### config.mk
export PLATFORM = ihp-sg13g2
export DESIGN_NAME = snake_frame_sequencer
export DESIGN_NICKNAME = d
export VERILOG_FILES = /design/src/rtl/snake_frame_sequencer.sv
export SDC_FILE = /design/constraint.sdc
export NUM_CORES = 1
export LEC_CHECK = 0
export BUFFER_PORTS_ARGS = -buffer_cell sg13g2_buf_2
export CORE_MARGIN = 25
export CORE_UTILIZATION = 38
export CTS_CLUSTER_SIZE = 5
export DETAILED_ROUTE_END_ITERATION = 7
export SETUP_SLACK_MARGIN = 0.02
export SLEW_MARGIN = 25
export SYNTH_ARGS = -nofsm -noshare
export SYNTH_HDL_FRONTEND = slang
export SYNTH_SLANG_ARGS = --single-unit
### constraint.sdc
create_clock -name clk -period 1.75 [get_ports clk]
set_input_delay 0.0875 -clock clk [delete_from_list [all_inputs] [get_ports clk]]
set_output_delay 0.0875 -clock clk [all_outputs]
set_load 0.1 [all_outputs]
### src/rtl/snake_frame_sequencer.sv
// ---------------------------------------------------------------------------
// snake_frame_sequencer
//
// Frame-level controller between the VGA timing driver and the snake game
// logic. It watches the driver's row counter to find the start of vertical
// blanking, divides frames down to game steps, and runs a request/done
// handshake with the game logic that has to finish inside the blanking window.
// It also gates the driver's enable and flags updates that overrun.
//
// Parameters:
//   VIS_ROWS   row value the driver holds for the whole vertical blanking
//   TIMEOUT    maximum clk cycles an update may take
//   STEP_W     width of the completed-update counter
//
// Ports:
//   clk         pixel clock shared with the VGA driver
//   rst_n       asynchronous active-low reset
//   row         current row from the VGA driver (VIS_ROWS during blanking)
//   run         game running; 0 blanks the display and stops sequencing
//   pause       freezes the frame divider and suppresses update requests
//   speed       frames per game step minus one
//   upd_done    acknowledge from the game logic
//   enable      enable to the VGA driver
//   upd_req     level request to the game logic
//   frame_tick  one-cycle pulse after each vertical-blanking start
//   step_cnt    number of completed updates
//   overrun     sticky error flag for aborted updates
//   state       debug state: 0=IDLE, 1=RENDER, 2=UPDATE
// ---------------------------------------------------------------------------
module snake_frame_sequencer #(
   parameter int VIS_ROWS = 600,
   parameter int TIMEOUT  = 60000,
   parameter int STEP_W   = 16
) (
   input  logic              clk,
   input  logic              rst_n,
   input  logic [9:0]        row,
   input  logic              run,
   input  logic              pause,
   input  logic [3:0]        speed,
   input  logic              upd_done,
   output logic              enable,
   output logic              upd_req,
   output logic              frame_tick,
   output logic [STEP_W-1:0] step_cnt,
   output logic              overrun,
   output logic [1:0]        state
);

   localparam int TCNT_W = (TIMEOUT > 1) ? $clog2(TIMEOUT) : 1;
   localparam logic [9:0]        BLANK_ROW = 10'(VIS_ROWS);
   localparam logic [TCNT_W-1:0] TCNT_LAST = TCNT_W'(TIMEOUT - 1);

   typedef enum logic [1:0] {
      ST_IDLE   = 2'd0,
      ST_RENDER = 2'd1,
      ST_UPDATE = 2'd2
   } state_t;

   state_t              state_q, state_d;
   logic [9:0]          rowPrev_q;
   logic [3:0]          fcnt_q, fcnt_d;
   logic [TCNT_W-1:0]   tcnt_q, tcnt_d;
   logic [STEP_W-1:0]   stepCnt_q, stepCnt_d;
   logic                overrun_q, overrun_d;
   logic                frameTick_q;
   logic                enable_q, enable_d;
   logic                updReq_q, updReq_d;
   logic                vbStart;

   // Blanking starts on the first cycle the driver shows the blanking row
   // after having shown anything else. Comparing against the registered row
   // makes this a single-cycle event no matter how long blanking lasts.
   always_comb begin
      vbStart = (row == BLANK_ROW) && (rowPrev_q != BLANK_ROW);
   end

   // Next-state logic. Dropping run overrides everything and parks the
   // machine in IDLE. In UPDATE a done acknowledge is checked before the
   // timeout and blanking-end aborts, so an acknowledge arriving on the same
   // edge as an abort still counts as a completed step. The divider uses >=
   // so that lowering speed mid-count launches on the next blanking start
   // instead of waiting for a 4-bit wrap. enable and upd_req are derived from
   // the next state so they come straight out of flops.
   always_comb begin
      state_d   = state_q;
      fcnt_d    = fcnt_q;
      tcnt_d    = tcnt_q;
      stepCnt_d = stepCnt_q;
      overrun_d = overrun_q;

      if (!run) begin
         state_d = ST_IDLE;
         fcnt_d  = '0;
         tcnt_d  = '0;
      end else begin
         case (state_q)
            ST_IDLE: begin
               state_d   = ST_RENDER;
               fcnt_d    = '0;
               stepCnt_d = '0;
            end
            ST_RENDER: begin
               if (vbStart && !pause) begin
                  if (fcnt_q >= speed) begin
                     fcnt_d  = '0;
                     tcnt_d  = '0;
                     state_d = ST_UPDATE;
                  end else begin
                     fcnt_d = fcnt_q + 4'd1;
                  end
               end
            end
            ST_UPDATE: begin
               tcnt_d = tcnt_q + TCNT_W'(1);
               if (upd_done) begin
                  state_d   = ST_RENDER;
                  stepCnt_d = stepCnt_q + STEP_W'(1);
                  tcnt_d    = '0;
               end else if ((tcnt_q == TCNT_LAST) || (row != BLANK_ROW)) begin
                  state_d   = ST_RENDER;
                  overrun_d = 1'b1;
                  tcnt_d    = '0;
               end
            end
            default: begin
               state_d = ST_IDLE;
            end
         endcase
      end

      enable_d = (state_d != ST_IDLE);
      updReq_d = (state_d == ST_UPDATE);
   end

   // State and output registers. Everything clears asynchronously so a reset
   // in the middle of an update takes the request away at once.
   always_ff @(posedge clk or negedge rst_n) begin
      if (!rst_n) begin
         state_q     <= ST_IDLE;
         rowPrev_q   <= '0;
         fcnt_q      <= '0;
         tcnt_q      <= '0;
         stepCnt_q   <= '0;
         overrun_q   <= 1'b0;
         frameTick_q <= 1'b0;
         enable_q    <= 1'b0;
         updReq_q    <= 1'b0;
      end else begin
         state_q     <= state_d;
         rowPrev_q   <= row;
         fcnt_q      <= fcnt_d;
         tcnt_q      <= tcnt_d;
         stepCnt_q   <= stepCnt_d;
         overrun_q   <= overrun_d;
         frameTick_q <= vbStart;
         enable_q    <= enable_d;
         updReq_q    <= updReq_d;
      end
   end

   assign enable     = enable_q;
   assign upd_req    = updReq_q;
   assign frame_tick = frameTick_q;
   assign step_cnt   = stepCnt_q;
   assign overrun    = overrun_q;
   assign state      = state_q;

endmodule

* Word-level counts from Yosys, hierarchy flattened
Index checks and enable logic that the tools add are counted.
Word-level totals: bits in writable memories 0, register bits 52, bits in read-only memories 0, memories 0, logic and storage cells 55, latch bits 0, output and inout port bits 22, input bits 19
Cells by class: add/subtract/negate cells 3, order comparisons 1, reductions and logical operators 11, muxes and demuxes 18, div/mod/pow operators 0, equality and inequality tests 12, multipliers 0, shift operators 0, bitwise gates (word level) 1
Operator list (count):
- 16-bit two-way mux | 6
- 16-bit one-hot mux with 2 select lines | 2
- 16-bit by 1-bit adder with 16-bit output (second input constant) | 2
- 10-bit inequality test (second input constant) | 2
- 16-bit equality test (second input constant) | 1
- 4-bit two-way mux | 3
- 10-bit equality test (second input constant) | 1
- 2-bit two-way mux | 5
- 4-bit one-hot mux with 2 select lines | 1
- 3-bit by 1-bit inequality test with 1-bit output (second input constant) | 2
- 3-bit inequality test (second input constant) | 2
- 2-bit one-hot mux with 3 select lines | 1
- 3-bit AND reduction | 2
- 4-bit by 1-bit adder with 4-bit output (second input constant) | 1
- 2-bit equality test (second input constant) | 2
- 4-bit >= comparator | 1
- 4-bit AND reduction | 1
- 2-bit nonzero test | 2
- 2-bit by 1-bit equality test with 1-bit output (second input constant) | 1
- 1-bit logical AND | 2
- 2-bit zero test | 1
- 2-bit inequality test (second input constant) | 1
- 2-bit AND reduction | 1
- 1-bit zero test | 1
- 2 further kinds | 2

* Depth between registers and ports, before layout
Gate-level depths: netlist (run 1).
depth after elaboration 7, mapped depth 9, mapped depth without buffers 6

* Worst setup path after synthesis (run 1)
No wires, ideal clock.
path type register -> register, start point register stepCnt_q[0], in the netlist step_cnt[0], end point register stepCnt_q[14], in the netlist step_cnt[14], buffers on the path 0, required time 1.626 ns, arrival 1.467 ns, setup time 0.124 ns, period minus slack after synthesis 1.591 ns, slack 0.159 ns, cell stages (with the launch flop) 7, cells stage by stage dfrbpq_1 > and2_1 > nand4_1 > nor3_2 > nand4_1 > xor2_1 > nor2_1
Between the ends: longest elaborated chain between the ends 3
Ends and longest elaborated chain:
- from (decl) | RTL line 64 | logic [STEP_W-1:0] stepCnt_q, stepCnt_d;
- from (signal assigned) | RTL line 154 | stepCnt_q <= stepCnt_d;
- 16-bit by 1-bit adder with 16-bit output | RTL line 118 | stepCnt_d = stepCnt_q + STEP_W'(1);
- 16-bit two-way mux | RTL line 116 | if (upd_done) begin
- 16-bit one-hot mux with 2 select lines | RTL line 97 | case (state_q)
No other way between the ends. The select of a mux whose other input is x is not followed. A chain may end at the register's enable or synchronous reset.

* Final worst setup path (run 1)
start point input row[8], end point register tcnt_q[15]
Between the ends: longest elaborated chain between the ends 6, elaborated cells between the ends (all ways) 11, classes of those cells eq/ne (3); mux (4); reduce/logical (4)
Ends and longest elaborated chain:
- from (decl) | RTL line 37 | input logic [9:0] row,
- 10-bit inequality test | RTL line 120 | end else if ((tcnt_q == TCNT_LAST) || (row != BLANK_ROW)) begin
- 1-bit logical OR | RTL line 120
- 16-bit two-way mux | RTL line 120
- 16-bit two-way mux | RTL line 116
- 16-bit one-hot mux with 2 select lines | RTL line 97
- 16-bit two-way mux | RTL line 92 | if (!run) begin
- to (signal assigned) | RTL line 153 | tcnt_q <= tcnt_d;
- to (decl) | RTL line 63 | logic [TCNT_W-1:0] tcnt_q, tcnt_d;
Parallel ways exist; a longest one is shown, timed or not.

==> results list, run 1 <==
- The setup path with the least slack is of type input pin to flip-flop.
- TritonCTS clock tree: built
- The clock period could shrink to 1630 ps.
* Layout Skew: 7.48 ps
* Number of remaining DRC errors: 0
- Critical register-to-register path startpoint: step_cnt[0]
- Pins over their fanout limit: 0
- # Taps: 0
- sg13g2_dfrbpq_1 takes more of the synthesized area than any other cell.
* Half-perimeter wire length after detailed placement: 7280 um
* Slowest stage cell on the critical path: sg13g2_dlygate4sd3_1
- Proportion of synthesized area in mux cells: 0%
* Worst hold slack across all endpoints: 70.7 ps
- Gr ovfl total: 0
- Post-synthesis xor/xnor area fraction: 3.17%
- The first detailed-routing pass ran for 4 iterations.
* Total Routing Usage GR: 4.92%
- Sequential share of the synthesized area: 49.6%
- Total Metal4 wirelength after detailed routing: 105 um
- Cells on worst reg2reg path: 6
- Setup WS post-layout: 124 ps
- CTS buffer count: 9
* Buffers inserted during post-CTS setup optimization: 0
- VDD sags by at most 0.00377 V.
* Number of distinct standard cells referenced by the synthesized netlist: 33
* Synthesis-stage register bit count: 51
- The number of nets in the synthesized netlist is 323.
- Cells with a size suffix above 1 make up 14.6% of the layout.
- Cells after synthesis: 304
- In this design, the stage delay of the slowest critical-path cell is 360 ps.
- Top achievable clock speed: 615 MHz
* # port buffers: 40
- 41 I/O pins were placed.
* WP data required: 1870 ps
* Largest cells by area after synthesis: sg13g2_dfrbpq_1 (50%), sg13g2_nand3_1 (6.7%), sg13g2_nand4_1 (5.4%)
- Area of the core: 13000 um^2
- Setup slack on the worst reg-to-reg path comes out at 360 ps.
- Entering global routing, the biggest net connects 9 pins.
* Unrepaired setup endpoints after global routing: false
* Area fraction in and, or, nand and nor cells after synthesis: 34.6%
* Most used flip-flop cell after synthesis: sg13g2_dfrbpq_1
- Setup violations remaining at the end of the flow were counted as 0.
* Cell row count: 30
- The tool flagged a number of max-cap violations equal to 0.
* Total Nets Final: 394
- Final count of hold timing violations: 0
* Routed wire length on Metal3: 4230 um
- Class of the tightest hold or removal check: input pin to async pin
* Cell mode on critical path: sg13g2_or4_1
- Placement Setup Slack: 252 ps
- Wire length of the first global-routing pass: 15100 um
- STA classifies the critical path endpoint as a flip-flop.
* Post-route clock period utilization: 92.9%
* Max-slew headroom: 87.1%
* Count of hold buffers inserted by post-cts repair: 10
* Cells resized by post-CTS repair: 0
* Clock tree buffer depth: 2
- Starting density of the core: 38.9%
- Kind of start point of the critical path: input pin
- Die extent in y: 165 um
- Summed over all cells, the static leakage comes to 0.479 uW.
* Critical Path, Cell by Cell: dlygate4sd3_1 -> buf_2 -> or4_1 -> or4_1 -> a21o_1 -> nor2_1 -> buf_1 -> nand3_1 -> nand3b_1
* Core occupancy in the finished layout: 44.1%
- At the pin with the least slew margin, the transition time is 324 ps.
- Number of inserted diodes: 0
- Via count of the first global-routing pass: 2458
- Post-Syn Area: 5040 um^2
- At the end of routability-driven placement, the weighted congestion stood at 0.490.
* Share of the synthesized area in the top cell type: 49.6%
* Final routed wire length divided by cell count: 25.1 um
* Antenna violations before repair: 0
- H-tree depth: 3
- Once detail routing completed, the nets flagged for antenna violations numbered 0.
- Grouping stages by cell kind, the critical path spends the most delay in simple AND/OR/NAND/NOR gates.
- Of all nets on the critical path, the largest fanout is 7.
* Mean area per synthesized cell: 16.6 um^2
* Count of yosys warnings during synthesis: 1
- At the later pin of the worst-skew pair, clock insertion delay measures 240 ps.
- Compound-Gate Fraction of Synth Area: 6.98%
- For this block, the initial DRC count from the detailed router was 102.
* Total Wirelength: 9500 um
- STA puts the critical path data arrival time at 1750 ps.
- Num Clock Sinks: 51
- The flow ran to the end, and the final reports show no timing, DRC or antenna violations.
* Critical path buffers and inverters: 3
- CTS root buffer: sg13g2_buf_4
- Die area: 27300 um^2
- The area growth from synthesis to layout is 13.4%.
* Routed length on Metal2: 5170 um
- Accumulated negative setup slack: 0 ps
- By area, the combinational part of the netlist is dominated by simple AND/OR/NAND/NOR gates.
- The worst register-to-register path ends at step_cnt[14].
* Die span in x: 165 um
- The number of slew-limit violations in the final report came to 0.
* Clock transition time at the flip-flop clock pins of the worst setup and hold paths: 50 ps
* Via total after detailed routing: 2389
- In the routed layout, each cell is associated on average with a via count of 6.32.
- In this run the power density over the cells is 372 nW/um^2.
- Routed signal wires occupy layers up through Metal4.
-- layer usage --
layer / vias up / track usage (%)
Metal2: 1083 / 12.2
Metal1: 1281 / -
Metal5: - / 0
Metal4: 0 / 0
Metal3: 25 / 7.92
-- power by group --
| part | internal, uW | switching, uW |
|---|---|---|
| Clock | 198 | 261 |
| Combinational | 36.2 | 55.1 |
| Sequential | 1570 | 3.01 |
-- per-stage QoR --
stage / area (um^2) / total power, uW / std cells
final: 5710 / 2130 / 378
after CTS: 5710 / 2140 / 378
after global routing: 5710 / 2200 / 378
after global placement: 5390 / 1680 / 354
after detailed placement: 5390 / 1680 / 354
after floorplan: 5040 / 1640 / 304
-- state kept, by name, summed over array words and instances (netlist names) --
register	flops
step_cnt	16
fcnt_q	4
state	2
enable	1
tcnt_q	16
overrun	1
rowPrev_q	10
frame_tick	1
-- layout make-up --
cell class | count | area, um^2
inverter | 14 | 76.2
sequential | 51 | 2500
multi-input combinational | 223 | 2260
fill | 782 | 7240
clock inverter | 5 | 27.2
clock buffer | 9 | 131
timing repair buffer | 76 | 722
-- logic make-up after synthesis --
logic type	after synthesis
buf+inv	30
xor+xnor	11
flops	51
compound gates	34
simple gates	178
-- worst register-to-register path: stages, from the launching register on --
cell             delay [ps]
sg13g2_dfrbpq_1         240
sg13g2_and2_1           120
sg13g2_nand4_1          300
sg13g2_nor3_2           260
sg13g2_nand4_1          180
sg13g2_xor2_1           120
sg13g2_nor2_1            50
-- worst max path at each step --
stage                           start            to  slack (ps)  cells after the start
after floorplan           step_cnt[0]  step_cnt[14]         160                      6
after global placement         row[8]    tcnt_q[12]         250                      8
after detailed placement       row[8]    tcnt_q[12]         250                      8
after CTS                      row[8]    tcnt_q[12]         130                      9
after global routing           row[8]    tcnt_q[15]          50                      9
final                          row[8]    tcnt_q[15]         120                      9
-- Yosys cell counts, types with 3 or more instances --
master           number
sg13g2_nand3b_1       8
sg13g2_nor2_1        19
sg13g2_buf_8          3
sg13g2_nand4_1       25
sg13g2_xor2_1         9
sg13g2_a221oi_1       5
sg13g2_inv_1         14
sg13g2_dfrbpq_1      51
sg13g2_buf_1          5
sg13g2_or3_1          7
sg13g2_buf_2          3
sg13g2_nand3_1       37
sg13g2_nor4_1         8
sg13g2_a21o_1         3
sg13g2_a22oi_1        3
sg13g2_o21ai_1       16
sg13g2_a21oi_1        7
sg13g2_nand2_1       18
sg13g2_and2_1        11
sg13g2_and3_1         5
sg13g2_nand2b_1      18
sg13g2_or4_1          4
sg13g2_nor3_1         7
sg13g2_buf_4          5
-- cells in the final DEF (no fill, tap or decap), drive strengths merged --
cell type     n
a21o          3
a21oi         7
a221oi        5
a22oi         3
and2         11
and3          5
and4          3
buf          75
dfrbpq       51
dlygate4sd3  10
inv          19
nand2        18
nand2b       18
nand3        37
nand3b        8
nand4        25
nor2         20
nor2b         3
nor3          8
nor4          9
o21ai        16
or2           2
or3           7
or4           4
xnor2         2
xor2          9
No activity file was read; power rests on OpenSTA's default activity.
==> inputs of run 2 (changes only) <==
Settings changed: CAP_MARGIN set to 20.
Clock period 1.75 ns to 1.6 ns, I/O delays scaled along.
==> run 2 against run 1 <==
Setup slack got worse by 27 ps. Worst hold slack got worse by 22 ps. Final cell count is 2.1% higher. Count of clock-buffer cells in the layout unchanged. Largest power group unchanged. Utilization rose by 0.63 points. Sequential power up 9%. Register-to-register slack got worse by 130 ps. Sequential share of layout area down 0.55 points. Clock power up 8.9%. Flip-flop and latch count stayed put. Clock skew up 2.3 ps. Die area unchanged. Largest cell class unchanged.
==> results list, run 2 (synthesis results as in run 1) <==
- The flow ran to the end, and the final reports show no timing, DRC or antenna violations.
* Accumulated negative setup slack: 0 ps
- Total Metal4 wirelength after detailed routing: 173 um
* TritonCTS clock tree: built
* Die area: 27300 um^2
- Seq. cell area: 2500 um^2
- Number of setup violations in the final report: 0
- Measured in cells, the most critical reg-to-reg path has a length of 7.
* Gr ovfl total: 0
- Routed length on Metal2: 5270 um
- Reg-to-reg setup timing slack: 230 ps
- Worst-Margin Slew: 319 ps
* Worst reg2reg endpoint: tcnt_q[6]
* Die extent in y: 165 um
- # Max-Cap Violations: 0
- The core region is 13000 um^2.
- Clock-pin slew was measured on the worst setup and hold paths at 50 ps.
* Total Routing Usage GR: 4.95%
- The clock drives 51 sinks.
- Setup repair after global routing could not meet its margin everywhere.
- Area of the multi-input gates: 2270 um^2
- After detailed routing, the number of remaining DRC violations is 0.
- Data on the critical path arrives at its endpoint at 1600 ps.
- First-pass detailed-route iteration total: 4
- Die span in x: 165 um
* Detailed Route Iter0 Violations: 80
* Core occupancy in the finished layout: 44.7%
- Max-slew headroom: 87.3%
* Setup WS post-layout: 97.5 ps
* Top achievable clock speed: 666 MHz
* Final count of hold timing violations: 0
* Weighted congestion reported at the end of routability-driven placement: 0.498
- Commonest non-fill, non-tap cell in the layout: sg13g2_dfrbpq_1
- The root buffer cell chosen for the clock tree is sg13g2_buf_4.
- In this run the core area contains 30 standard-cell rows.
- The detail route stage leaves a number of antenna-violating nets equal to 0.
* Kind of start point of the critical path: input pin
- Post-route clock period utilization: 93.9%
- Summing internal, switching and leakage power gives 2320 uW.
- Total Wirelength: 9670 um
- Critical register-to-register path startpoint: tcnt_q[2]
- Via count of the first global-routing pass: 2468
- Fraction of final layout cells sized beyond drive strength 1: 16.1%
* Pin count of the biggest net entering global routing: 9
- The worst-case IR drop observed on VDD is 0.00390 V.
- WP data required: 1700 ps
- Number of inserted diodes: 0
* Filler cell count in the final layout: 789
* Power per unit of standard cell area: 401 nW/um^2
- Across the routed clock network, the largest skew measured is 9.77 ps.
- The count of buffers added on input and output ports is 40.
- Leakage Power: 0.473 uW
- The critical path is of the input pin to flip-flop type.
- The clock passes through at most 2 buffers.
* Post-synthesis to final-layout area growth: 15.0%
- Dividing the detail-routed wire length by the instance count gives 25.0 um.
- Placed Cells: 361
* Placement Setup Slack: 105 ps
- In this run the number of H-tree levels came out at 3.
* Half-perimeter wire length after detailed placement: 7460 um
- Across all layers, the routed design uses 2415 vias.
- Routed wire length on Metal3: 4210 um
- The number of max-fanout violations in the final report was 0.
- # Taps: 0
- Wire length of the first global-routing pass: 15600 um
- Excluding fillers, the count of instances in the completed layout stands at 386.
* Starting density of the core: 38.9%
- The library cells used most frequently in the layout, excluding fill and tap cells, are sg13g2_dfrbpq_1 (49), sg13g2_buf_2 (42), sg13g2_nand3_1 (37), sg13g2_buf_1 (31), sg13g2_nand4_1 (25).
- I/O Pins: 41
- Clock latency on the worst-skew pair, taken at its later pin, is 240 ps.
- The worst hold path belongs to the class input pin to async pin.
* Worst setup EP type: flip-flop
- The highest metal layer carrying signal wires in the routed design is Metal5.
- Vias per cell: 6.26
- The number of slew-limit violations in the final report came to 0.
* Min Tclk post-route: 1500 ps
- Total Nets Final: 402
* Peak fanout along the critical path: 7
* CTS buffer count: 9
- The initial antenna violation count is 0.
[run 2: metrics by stage]
step	hold slack, ps	instance area [um^2]
floorplan	112	5040
global placement	177	5440
detailed placement	178	5440
CTS	39.4	5760
global route	27.0	5790
finish	48.3	5790
[run 2: layer usage]
| metal | track usage (%) | vias to the layer above |
|---|---|---|
| Metal1 | - | 1294 |
| Metal2 | 12.9 | 1085 |
| Metal3 | 7.50 | 34 |
| Metal4 | 0 | 2 |
| Metal5 | 0 | - |
[run 2: how the worst max path moves through the flow]
stage                     slack [ps]        start  depth (start not counted)           end
after global placement           150       row[8]                          8     tcnt_q[8]
after CTS                         60       row[9]                          9     tcnt_q[2]
final                            100       row[9]                          8     fcnt_q[3]
after detailed placement         100       row[8]                          8     tcnt_q[2]
after floorplan                  100  step_cnt[2]                          5  step_cnt[14]
after global routing              20       row[9]                          8     fcnt_q[3]
[run 2: worst max-delay path, stage by stage]
cell                  delay (ps)
sg13g2_dlygate4sd3_1         350
sg13g2_buf_2                  80
sg13g2_nand4_1               130
sg13g2_or4_1                 290
sg13g2_or3_1                 250
sg13g2_a21o_1                150
sg13g2_or3_1                 140
sg13g2_a221oi_1              130
[run 2: final cells by class]
class	instances	share of cell area, %
flip-flops and latches	51	43.2
multi-input cells	223	39.2
repair buffers	84	13.5
clock buffers	9	2.25
inverters	14	1.32
clock inverters	5	0.470
[run 2: where the power goes]
part	internal (uW)	total (uW)	switching, uW
Combinational	40.4	101	60.4
Clock	217	500	283
Sequential	1720	1720	3.10
[run 2: repair_timing]
item	in CTS	in global routing
hold buffers	10	0
setup buffers	0	1
endpoints found under the setup margin	0	14
endpoints found under the hold margin	10	0
gates resized for setup	0	6
==> inputs of run 3 (changes only) <==
Settings changed: ABC_CLOCK_PERIOD_IN_PS set to 1600, CORE_MARGIN 25 to unset.
==> run 3 against run 2 <==
Die area is 17% lower. Combinational power barely moved. Power about the same. Setup slack gained 28 ps. Flip-flop and latch count unchanged. Non-clock buffer count down 5. Critical path type unchanged. Count of clock-buffer cells in the layout unchanged. Utilization fell by 0.54 points. Sequential share of layout area grew 0.34 points. Sequential power is essentially flat. Largest power group unchanged.
==> results list, run 3 (synthesis results as in run 1) <==
- Sequential group share of total power: 74.2%
- Vias per cell: 6.39
* Final routed wire length divided by cell count: 24.4 um
- Max-slew headroom: 90.4%
- H-tree depth: 3
- Via count of the first global-routing pass: 2516
- In the layout the commonest cells are sg13g2_dfrbpq_1 (49), sg13g2_buf_2 (42), sg13g2_nand3_1 (37), sg13g2_buf_1 (27), sg13g2_nand4_1 (25).
- For this design the static power due to leakage is 0.476 uW.
- The post-route netlist has 15.7% of its cells at a drive strength greater than 1.
- Clock latency of the later-clocked register in the worst-skew pair: 230 ps
- In this run, CTS created clock tree buffers numbering 9.
- Detailed Route Iter0 Violations: 124
- Worst-Margin Slew: 241 ps
* Accumulated negative setup slack: 0 ps
- Die area: 22500 um^2
* P_int: 1980 uW
- The number of placed instances, taps included, is 357.
- Antenna violations before repair: 0
* Weighted congestion reported at the end of routability-driven placement: 0.505
- By startpoint and endpoint, the worst setup path is classified as input pin to flip-flop.
- Clock transition time at the flip-flop clock pins of the worst setup and hold paths: 50 ps
- For this configuration, the core starts out at a cell density of 38.7%.
- Cell family contributing the most delay on the critical path: simple AND/OR/NAND/NOR gates
- The number of slew-limit violations in the final report came to 0.
* Number of inserted diodes: 0
* Die extent in y: 150 um
* Layout Skew: 5.50 ps
- Setup violations remaining at the end of the flow were counted as 0.
- Combinational group share of total power: 4.4%
- In this run the worst path has a maximum fanout of 7.
- Status: complete, no violations
- Setup WS post-layout: 125 ps
- TritonCTS clock tree: built
* CTS root buffer: sg13g2_buf_4
- In this run the deepest clock path goes through 2 buffers.
* Worst hold slack across all endpoints: 82.1 ps
* # Taps: 0
- For this run, the slowest stage of the critical path takes 340 ps.
- Switch Pwr: 345 uW
- Num Clock Sinks: 51
- Pin count of the biggest net entering global routing: 9
- For the worst setup path, the data required time is 1690 ps.
* Number of cells in the finished layout apart from fillers: 381
- Clock share of power: 21.4%
* Min Tclk post-route: 1470 ps
- Gr ovfl total: 0
- Timing analysis after detailed placement gives a worst setup slack of 73.0 ps.
- Via total after detailed routing: 2435
- In this run the worst hold path is classified as input pin to async pin.
- In this run the remaining antenna-violating nets after routing total 0.
* Final count of hold timing violations: 0
- Data arrival time of the worst path: 1570 ps
- # port buffers: 40
- First-pass detailed-route iteration total: 4
- Unrepaired setup endpoints after global routing: false
- For this design the top-level I/O count stands at 41.
- Total Nets Final: 397
* Number of remaining DRC errors: 0
- Switching Fraction: 14.9%
* Commonest non-fill, non-tap cell in the layout: sg13g2_dfrbpq_1
- For this run, the total global-route usage over all layers was measured as 5.73%.
- Kind of start point of the critical path: input pin
- Post-route clock period utilization: 92.2%
* VDD IR max: 0.00567 V
* Top achievable clock speed: 678 MHz
- The first global-routing pass estimated 15100 um of wire.
- # Max-Cap Violations: 0
* Critical path buffers and inverters: 2
* Post-synthesis to final-layout area growth: 14.1%
- The wire-length estimate of the detail-placed layout is 6950 um.
- The core region is 13000 um^2.
* Worst setup EP type: flip-flop
- In this run the horizontal extent of the chip is 150 um.
- Cell row count: 30
- Power per unit of standard cell area: 404 nW/um^2
- Pins over their fanout limit: 0
- After detailed routing, the total wire length is 9300 um.
- By instance count, the cell type seen most on the critical path is sg13g2_or3_1.
* Critical Path, Cell by Cell: dlygate4sd3_1 -> buf_2 -> nand4_1 -> or4_1 -> or3_1 -> a21o_1 -> or3_1 -> a221oi_1
- Slowest stage cell on the critical path: sg13g2_dlygate4sd3_1
run 3: path summary, 6_finish.rpt:
| path | from | to | slack, ps | cells past startpoint |
|---|---|---|---|---|
| max in group asynchronous | rst_n | tcnt_q[1] | 1010 | 3 |
| worst max-delay path | row[4] | fcnt_q[3] | 130 | 8 |
| worst min register to register | overrun | overrun | 290 | 1 |
| worst min-delay path | rst_n | rowPrev_q[9] | 80 | 1 |
| worst max register to register | tcnt_q[1] | tcnt_q[13] | 220 | 6 |
| min in group clk | upd_done | state[0] | 150 | 4 |
run 3: metrics by stage:
step                      instance area [um^2]  utilization, %  power (uW)
after floorplan                           5040               -        1790
after global placement                    5410            41.6        1830
after detailed placement                  5410            41.6        1830
after CTS                                 5730            44.1        2340
after global routing                      5750            44.2        2400
final                                     5750            44.2        2320
run 3: power by group through the flow:
stage	combinational (uW)	clock, uW	sequential, uW
floorplan	29.6	0	1760
global route	112	566	1720
global placement	86.0	0	1750
CTS	101	521	1720
detailed placement	86.7	0	1750
finish	102	498	1720
run 3: cell type report:
type	instances	area, um^2
sequential	51	2500
clock buffer	9	131
fill	802	7260
multi-input combinational	223	2270
clock inverter	5	27.2
inverter	14	76.2
timing repair buffer	79	740
run 3: worst register-to-register path: cells and delay by family (launching register included):
kind               cells  stage delay (ps)
and+or+nand+nor        5              820
AOI/OAI and AO/OA      1              200
DFF                    1              250
run 3: layer usage:
layer,global-route usage [%],vias to the layer above,part of all wire [%],wire (um)
Metal5,0,-,0,0
Metal4,0,0,2.5,232
Metal3,9.31,48,44,4090
Metal2,14.1,1104,54,4980
Metal1,-,1283,-,-
run 3: what timing repair did:
item                                   CTS  global route
hold buffers                            10             0
endpoints found under the hold margin   10             0
resized for setup                        0             2
setup buffers                            0             0
setup endpoints to repair                0            12
